<file path="src/rtl/prog_clk_divider.sv">
// prog_clk_divider: runtime-programmable integer clock divider.
// Produces a registered divided clock with near-50% duty cycle plus
// single-cycle rise/fall strobes. New divisors arrive through a
// valid/ready handshake and are only applied at a period boundary.
module prog_clk_divider #(
  parameter int DIV_WIDTH = 16,
  parameter int RESET_DIV = 2
) (
  input  logic                 i_clk,
  input  logic                 i_rst,
  input  logic                 i_en,
  input  logic [DIV_WIDTH-1:0] i_div,
  input  logic                 i_div_valid,
  output logic                 o_div_ready,
  output logic [DIV_WIDTH-1:0] o_div_cur,
  output logic                 o_clk,
  output logic                 o_tick_rise,
  output logic                 o_tick_fall,
  output logic                 o_active
);

  typedef enum logic {
    ST_IDLE = 1'b0,
    ST_RUN  = 1'b1
  } state_t;

  // Divisors of 0 or 1 cannot form a high and a low phase; store them as 2.
  localparam logic [DIV_WIDTH-1:0] RESET_DIV_RAW = DIV_WIDTH'(RESET_DIV);
  localparam logic [DIV_WIDTH-1:0] RESET_DIV_CLAMPED =
    (RESET_DIV_RAW < DIV_WIDTH'(2)) ? DIV_WIDTH'(2) : RESET_DIV_RAW;

  function automatic logic [DIV_WIDTH-1:0] clamp_div(input logic [DIV_WIDTH-1:0] d);
    return (d < DIV_WIDTH'(2)) ? DIV_WIDTH'(2) : d;
  endfunction

  state_t               state_q, state_d;
  logic [DIV_WIDTH-1:0] cnt_q, cnt_d;
  logic [DIV_WIDTH-1:0] div_cur_q, div_cur_d;
  logic [DIV_WIDTH-1:0] pend_q, pend_d;
  logic                 pend_vld_q, pend_vld_d;
  logic                 clk_q, clk_d;
  logic                 rise_q, rise_d;
  logic                 fall_q, fall_d;

  logic                 accept;
  logic                 period_end;
  // One bit wider than the divisor so ceil(D/2) cannot overflow at D = 2^W-1.
  logic [DIV_WIDTH:0]   high_len;
  logic [DIV_WIDTH:0]   cnt_ext;

  // Next-state logic: run/idle control, period counter and divisor handshake.
  always_comb begin
    state_d    = state_q;
    cnt_d      = cnt_q;
    div_cur_d  = div_cur_q;
    pend_d     = pend_q;
    pend_vld_d = pend_vld_q;
    accept     = i_div_valid && !pend_vld_q;
    period_end = (state_q == ST_RUN) && (cnt_q == (div_cur_q - DIV_WIDTH'(1)));

    case (state_q)
      ST_IDLE: begin
        cnt_d = '0;
        // In IDLE the divisor takes effect immediately, so a period started
        // on this same edge already uses it.
        if (accept) begin
          div_cur_d = clamp_div(i_div);
        end
        if (i_en) begin
          state_d = ST_RUN;
        end
      end
      ST_RUN: begin
        // A transfer while running (even on the period-end edge) is parked
        // and applied at the following boundary.
        if (accept) begin
          pend_d     = clamp_div(i_div);
          pend_vld_d = 1'b1;
        end
        if (period_end) begin
          cnt_d = '0;
          if (pend_vld_q) begin
            div_cur_d  = pend_q;
            pend_vld_d = 1'b0;
          end
          if (!i_en) begin
            state_d = ST_IDLE;
          end
        end else begin
          cnt_d = cnt_q + DIV_WIDTH'(1);
        end
      end
      default: begin
        state_d = ST_IDLE;
      end
    endcase
  end

  // Output decode from the next state so clock and strobes are registered together.
  always_comb begin
    high_len = ({1'b0, div_cur_d} + (DIV_WIDTH+1)'(1)) >> 1;
    cnt_ext  = {1'b0, cnt_d};
    clk_d    = 1'b0;
    rise_d   = 1'b0;
    fall_d   = 1'b0;
    if (state_d == ST_RUN) begin
      clk_d  = (cnt_ext < high_len);
      rise_d = (cnt_d == '0);
      fall_d = (cnt_ext == high_len);
    end
  end

  // State and output registers; reset drops everything, including a pending divisor.
  always_ff @(posedge i_clk or posedge i_rst) begin
    if (i_rst) begin
      state_q    <= ST_IDLE;
      cnt_q      <= '0;
      div_cur_q  <= RESET_DIV_CLAMPED;
      pend_q     <= '0;
      pend_vld_q <= 1'b0;
      clk_q      <= 1'b0;
      rise_q     <= 1'b0;
      fall_q     <= 1'b0;
    end else begin
      state_q    <= state_d;
      cnt_q      <= cnt_d;
      div_cur_q  <= div_cur_d;
      pend_q     <= pend_d;
      pend_vld_q <= pend_vld_d;
      clk_q      <= clk_d;
      rise_q     <= rise_d;
      fall_q     <= fall_d;
    end
  end

  assign o_div_ready = !pend_vld_q;
  assign o_div_cur   = div_cur_q;
  assign o_clk       = clk_q;
  assign o_tick_rise = rise_q;
  assign o_tick_fall = fall_q;
  assign o_active    = (state_q == ST_RUN);

endmodule

</file>
<file path="config.mk">
export PLATFORM = ihp-sg13g2
export DESIGN_NAME = prog_clk_divider
export DESIGN_NICKNAME = d
export VERILOG_FILES = /design/src/rtl/prog_clk_divider.sv
export SDC_FILE = /design/constraint.sdc
export NUM_CORES = 1
export LEC_CHECK = 0
export BUFFER_PORTS_ARGS = -buffer_cell sg13g2_buf_2
export CORE_MARGIN = 22
export CORE_UTILIZATION = 35
export CTS_CLUSTER_DIAMETER = 60
export CTS_CLUSTER_SIZE = 8
export DETAILED_ROUTE_END_ITERATION = 12
export PLACE_DENSITY = 0.52
export SLEW_MARGIN = 20
export SYNTH_ARGS = -nofsm -noshare
export SYNTH_HDL_FRONTEND = slang
export SYNTH_SLANG_ARGS = --single-unit
</file>
<file path="constraint.sdc">
create_clock -name i_clk -period 2.5 [get_ports i_clk]
set_input_delay 0.5 -clock i_clk [delete_from_list [all_inputs] [get_ports i_clk]]
set_output_delay 0.5 -clock i_clk [all_outputs]
set_load 0.01 [all_outputs]
</file>
==> results of run 1 <==
repair_timing:
| action | 4_1_cts | 5_1_grt |
|---|---|---|
| setup buffers | 16 | 19 |
| hold endpoints to repair | 0 | 0 |
| resized for setup | 11 | 13 |
| pin swaps | 15 | 28 |
| setup endpoints to repair | 2 | 2 |
metal layers:
metal,global-route usage,part of all wire,vias up
Metal1,-,-,2674
Metal2,0.192,0.51,2366
Metal3,0.119,0.44,192
Metal4,0.00279,0.048,5
Metal5,0,0.0021,-
through the flow:
step,total power [mW],hold WS [ns],instance area [µm²],util,TNS (ns)
2_1_floorplan,3.14,0.291,7960,-,-0.175
3_3_place_gp,4.11,0.314,9910,0.447,-0.743
3_5_place_dp,4.16,0.313,9910,0.447,-0.962
4_1_cts,4.74,0.322,10300,0.467,-0.696
5_1_grt,5.11,0.332,10500,0.476,-1.09
6_report,4.78,0.320,10500,0.476,-0.779
worst max path at each step:
| stage | start | to | slack [ns] | cells past startpoint |
|---|---|---|---|---|
| 3_5_place_dp | o_div_cur[1]$_DFF_PP1_ | o_tick_fall$_DFF_PP0_ | -0.52 | 14 |
| 6_report | o_div_cur[0]$_DFF_PP0_ | o_tick_fall$_DFF_PP0_ | -0.41 | 17 |
| 4_1_cts | o_div_cur[0]$_DFF_PP0_ | o_tick_fall$_DFF_PP0_ | -0.36 | 19 |
| 5_1_grt | o_div_cur[0]$_DFF_PP0_ | o_tick_fall$_DFF_PP0_ | -0.58 | 19 |
| 3_3_place_gp | o_div_cur[1]$_DFF_PP1_ | o_tick_fall$_DFF_PP0_ | -0.42 | 15 |
| 2_1_floorplan | o_div_cur[6]$_DFF_PP0_ | o_clk$_DFF_PP0_ | -0.09 | 17 |
power groups by stage:
stage	registers, mW	logic, mW	clock network (mW)
detailed placement	1.70	2.46	0
CTS	1.69	2.51	0.538
global route	1.71	2.82	0.577
finish	1.69	2.57	0.526
floorplan	1.69	1.45	0
global placement	1.69	2.42	0
critical path: cells and delay by family, from the launching register on:
family	cells	cell delay, ns
AO/OA/AOI/OAI	3	0.50
buffers and inverters	4	0.42
flip-flops	1	0.20
multiplexers	2	0.43
AND/OR/NAND/NOR	8	1.18
kinds of logic (layout without fill, tap and decap cells):
logic type,Yosys count,count (layout),synth area share
buffers and inverters,89,393,0.0909
AOI/OAI and AO/OA,111,111,0.144
and+or+nand+nor,261,261,0.317
xor gates and xnor gates,34,34,0.0621
DFF,53,53,0.327
muxes,26,26,0.0594
flip-flops by register name (all words and copies together) (netlist names):
name,count
cnt_q,16
o_active,1
o_clk,1
o_div_cur,16
o_tick_fall,1
o_tick_rise,1
pend_q,16
pend_vld_q,1
cells in the final DEF, fill, tap and decap left out, types with 5 or more instances in the layout:
master	count
buf_1	252
xor2_1	16
dfrbpq_2	5
nor2_1	28
or2_1	13
inv_1	43
a21o_1	9
xnor2_1	18
buf_8	16
a21oi_1	26
nand2_1	34
mux2_1	24
nor2b_1	12
dfrbpq_1	48
nor4_2	8
buf_2	77
nand3_1	34
nand4_1	19
nor3_1	21
and2_1	29
a22oi_1	24
a221oi_1	10
and4_1	9
nor4_1	14
o21ai_1	40
nand2b_1	15
final cells by class:
cell class,instances,area (µm²),area share
inverters,40,218,0.0207
clock inverters,3,16.3,0.00155
flip-flops and latches,53,2610,0.247
repair buffers,337,2770,0.262
clock buffers,13,241,0.0229
multi-input cells,432,4690,0.445
==> results.json, run 1 <==
{
  "status": "finished with violations",
  "violations": "setup timing",
  "grt_pass1_vias": 5076,
  "fin_crit_sh": 1.16,
  "fmax_mhz": 343,
  "sequentialPowerShare": 0.352,
  "drive_gt1_frac": 0.147,
  "wl_metal4_mm": 1.06,
  "crit_path_cell_trace": "buf_8 -> nor2b_2 -> nand4_1 -> buf_2 -> nor3_2 -> mux2_2 -> buf_2 -> nor3_1 -> a22oi_1 -> a22oi_1 -> buf_1 -> nand2_1 -> nor4_2 -> mux2_1 -> a221oi_1 -> nand4_1 -> nor4_2",
  "clk_pin_slew_worst_paths_ns": 0.04,
  "endpoint_kind": "register",
  "peakVddDrop_mv": 10.6,
  "comb_power_share": 0.538,
  "path_class": "reg2reg",
  "avgSynthCellArea_um2": 13.8,
  "cts_buffers": 9,
  "fillers": 1370,
  "r2r-start": "o_div_cur[0]$_DFF_PP0_",
  "slew_headroom": 0.879,
  "dr.first_iter.drc_count": 245,
  "synth_top_area_frac": 0.327,
  "dp.cells": 828,
  "grt_max_degree": 9,
  "wl_per_cell_um": 25.0,
  "drt-total-wl_mm": 21.9,
  "synthTopCellsByArea": "dfrbpq_1 (33%), mux2_1 (5.9%), o21ai_1 (4.6%)",
  "taps": 0,
  "syn2layout_area_growth_pct": 32.6,
  "initial_utilization": 0.359,
  "internal-power_mw": 3.09,
  "root_buffer": "buf_8",
  "grt_pass1_wl_mm": 33.2,
  "hold_path_end": "pend_q[8]$_DFFE_PP0P_",
  "setup_viol": 2,
  "grt-ovfl-total": 0,
  "ys_types": 36,
  "nNetsFinal": 893,
  "rsz0062_at_grt": "true",
  "syn-num-nets": 594,
  "h-tree-depth": 3,
  "firstDrtPassIters": 4,
  "layout.cells.non_filler": 878,
  "hold_depth": 1,
  "die_area_mm2": 0.0379,
  "crit_path_max_incr_delay_ns": 0.23,
  "hpwl_mm": 18.1,
  "synth_most_common_cell": "dfrbpq_1",
  "hold_violations": 0,
  "fin_crit_ns": 2.91,
  "cp.arrival_ns": 2.94,
  "holdCritStartpoint": "pend_q[8]$_DFFE_PP0P_",
  "synth_commonest_cells": "dfrbpq_1 (53), inv_1 (40), o21ai_1 (40), nand2_1 (35), nand3_1 (34)",
  "reg2reg_slack_ns": -0.41,
  "rows": 39,
  "p_leak_nw": 776,
  "final.setup.worst_slack_ns": -0.412,
  "yosysSeqAreaShare": 0.327,
  "drt-vias-per-instance": 5.96,
  "synth-seq-cells": 53,
  "hold_path.class": "reg2reg",
  "start_kind": "register",
  "maxCapViolations": 0,
  "io_pins": 41,
  "crit_required_ns": 2.53,
  "tritoncts": "built",
  "coreArea_mm2": 0.0221,
  "maxSlewViolCount": 0,
  "fp.dieH_um": 195,
  "clkLatencyLatePin_ns": 0.19,
  "p_per_area_mw_per_mm2": 454,
  "dominantRegCellSynth": "dfrbpq_1",
  "track_usage": 0.0763,
  "antenna_cells": 0,
  "slowest_stage": "mux2_2",
  "gp_congestion": 0.516,
  "clock-sinks": 53,
  "worstMarginPinSlew_ns": 0.303,
  "yosysTopAreaCell": "dfrbpq_1",
  "fanout_violations": 0,
  "numPortBuffers": 40,
  "r2r-end": "o_tick_fall$_DFF_PP0_",
  "pre_cts_ws_ns": -0.516,
  "hold_buffers": 0,
  "dr_wl_metal3_mm": 9.59,
  "skew_ns": 0.00470,
  "antenna_found_initial": 0,
  "drtAntennaViolNets": 0,
  "rr_worst_depth": 17,
  "crit_fanout": 7,
  "clkPwrFrac": 0.110,
  "power_switching_mw": 1.69,
  "postSynthCellCount": 574,
  "die_x_um": 195,
  "clockBufferDepth": 2,
  "ys_warn_count": 1,
  "drcViolationCount": 0,
  "wl_metal2_mm": 11.2,
  "vias": 5237,
  "swShare": 0.354,
  "synth_area_mm2": 0.00795
}
Note: power is estimated with default switching activity, not from simulation.
==> run 2: changes to the inputs <==
--- a/config.mk
+++ b/config.mk
@@ -11,6 +11,7 @@
 export CTS_CLUSTER_DIAMETER = 60
 export CTS_CLUSTER_SIZE = 8
 export DETAILED_ROUTE_END_ITERATION = 12
+export MAX_ROUTING_LAYER = Metal4
 export PLACE_DENSITY = 0.52
 export SLEW_MARGIN = 20
 export SYNTH_ARGS = -nofsm -noshare
==> constraint.sdc (replaced) <==
create_clock -name i_clk -period 2.59 [get_ports i_clk]
set_input_delay 0.518 -clock i_clk [delete_from_list [all_inputs] [get_ports i_clk]]
set_output_delay 0.518 -clock i_clk [all_outputs]
set_load 0.01 [all_outputs]
==> results.json, run 2 (synthesis results as in run 1) <==
{
  "dr.first_iter.drc_count": 222,
  "pre_cts_ws_ns": -0.678,
  "clockBufferDepth": 2,
  "taps": 0,
  "dr_wl_metal3_mm": 9.62,
  "io_pins": 41,
  "maxCapViolations": 0,
  "crit_path_cell_trace": "nor2b_2 -> nand4_1 -> buf_4 -> nor3_2 -> buf_1 -> mux2_2 -> nand3_1 -> buf_2 -> o21ai_1 -> a22oi_1 -> buf_2 -> and2_1 -> nand4_1 -> buf_2 -> a21o_1 -> a221oi_1 -> nand4_1 -> buf_2 -> buf_1 -> a21oi_2 -> nor4_2",
  "placed_area_mm2": 0.00983,
  "clkLatencyLatePin_ns": 0.19,
  "cts_buffers": 9,
  "swShare": 0.356,
  "root_buffer": "buf_8",
  "violations": "setup timing",
  "comb_power_share": 0.534,
  "hpwl_mm": 17.3,
  "final.setup.worst_slack_ns": -0.324,
  "wl_metal2_mm": 10.8,
  "firstDrtPassIters": 4,
  "antenna_cells": 0,
  "internal-power_mw": 2.94,
  "vias": 5139,
  "drt-vias-per-instance": 5.87,
  "wl_per_cell_um": 24.1,
  "grt_pass1_wl_mm": 32.9,
  "die_area_mm2": 0.0379,
  "fin_crit_sh": 1.12,
  "layout.cells.non_filler": 876,
  "maxSlewViolCount": 0,
  "clkPwrFrac": 0.111,
  "antenna_found_initial": 0,
  "sequentialPowerShare": 0.354,
  "fmax_mhz": 343,
  "fin_area_mm2": 0.0106,
  "gp_congestion": 0.633,
  "dp.cells": 825,
  "path_class": "reg2reg",
  "drive_gt1_frac": 0.167,
  "clk_pin_slew_worst_paths_ns": 0.03,
  "peakVddDrop_mv": 10.9,
  "clock-sinks": 53,
  "hold_violations": 0,
  "hold_path.class": "reg2reg",
  "fanout_violations": 0,
  "drt-total-wl_mm": 21.1,
  "crit_path_max_incr_delay_ns": 0.21,
  "syn2layout_area_growth_pct": 32.8,
  "nNetsFinal": 891,
  "drcViolationCount": 0,
  "fp.dieH_um": 195,
  "slew_headroom": 0.877,
  "numPortBuffers": 40,
  "tritoncts": "built",
  "slowest_stage": "mux2_2",
  "worstMarginPinSlew_ns": 0.308,
  "coreArea_mm2": 0.0221,
  "drtAntennaViolNets": 0,
  "crit_fanout": 5,
  "grt_max_degree": 9,
  "hold_buffers": 0,
  "start_kind": "register",
  "p_leak_nw": 765,
  "crit_required_ns": 2.66,
  "final_common_cell": "buf_1",
  "grt-ovfl-total": 0,
  "track_usage": 0.102,
  "rsz0062_at_grt": "true",
  "initial_utilization": 0.359,
  "skew_ns": 0.00783,
  "fillers": 1421,
  "rows": 39,
  "cpMostUsedCell": "buf_2",
  "h-tree-depth": 3,
  "grt_pass1_vias": 5124,
  "final_util": 0.477,
  "endpoint_kind": "register",
  "fin_crit_ns": 2.91,
  "wl_metal4_um": 698,
  "topRoutingLayerUsed": "Metal4",
  "p_per_area_mw_per_mm2": 433,
  "final_cell_mix": "buf_1 (246), buf_2 (82), dfrbpq_1 (46), inv_1 (43), o21ai_1 (40)",
  "setup_viol": 2,
  "holdWs_ns": 0.323,
  "cp.arrival_ns": 2.98,
  "power_switching_mw": 1.63,
  "status": "finished with violations",
  "die_x_um": 195
}
-- run 2: repair_timing --
| item | 4_1_cts | 5_1_grt |
|---|---|---|
| pin swaps | 23 | 42 |
| setup buffers | 18 | 22 |
| endpoints found under the hold margin | 0 | 0 |
| gates resized for setup | 14 | 29 |
| setup endpoints to repair | 2 | 2 |
-- run 2: final timing paths --
check / start / to / slack [ns] / cells past startpoint
worst max-delay path: o_div_cur[1]$_DFF_PP1_ / o_clk$_DFF_PP0_ / -0.32 / 21
worst min-delay path: pend_q[12]$_DFFE_PP0P_ / pend_q[12]$_DFFE_PP0P_ / 0.32 / 1
worst max register to register: o_div_cur[1]$_DFF_PP1_ / o_clk$_DFF_PP0_ / -0.32 / 21
worst min register to register: pend_q[12]$_DFFE_PP0P_ / pend_q[12]$_DFFE_PP0P_ / 0.32 / 1
max in group asynchronous: i_rst / pend_vld_q$_DFFE_PP0P_ / 1.17 / 5
min in group asynchronous: i_rst / cnt_q[8]$_DFF_PP0_ / 0.72 / 2
-- run 2: power groups by stage --
stage	Combinational [mW]	Sequential [mW]	Clock [mW]
2_1_floorplan	1.40	1.63	0
3_3_place_gp	2.21	1.63	0
3_5_place_dp	2.26	1.63	0
4_1_cts	2.32	1.62	0.519
5_1_grt	2.69	1.65	0.557
6_report	2.44	1.62	0.509
-- run 2: layer usage --
metal   up-vias  global-route usage
Metal1     2663                   -
Metal5        -                   -
Metal3      133               0.120
Metal2     2343               0.181
Metal4        0            0.000116
-- run 2: per-stage QoR --
stage / power [mW] / TNS [ns]
4_1_cts: 4.46 / -0.685
5_1_grt: 4.90 / -1.05
3_3_place_gp: 3.83 / -1.24
6_report: 4.57 / -0.644
2_1_floorplan: 3.03 / -0.000818
3_5_place_dp: 3.89 / -1.23
-- run 2: cell type report --
cell class                      instances  area [µm²]  area share
Multi-Input combinational cell        432        4760       0.451
Timing Repair Buffer                  335        2710       0.256
Sequential cell                        53        2610       0.247
Clock buffer                           13         241      0.0229
Inverter                               40         218      0.0206
Clock inverter                          3        16.3     0.00155
-- run 2: worst max-delay path, delay by kind of cell, from the launching register on --
family / cells / cell delay [ns]
AOI/OAI and AO/OA: 5 / 0.57
and+or+nand+nor: 8 / 1.02
buffers and inverters: 7 / 0.80
DFF: 1 / 0.19
muxes: 1 / 0.21
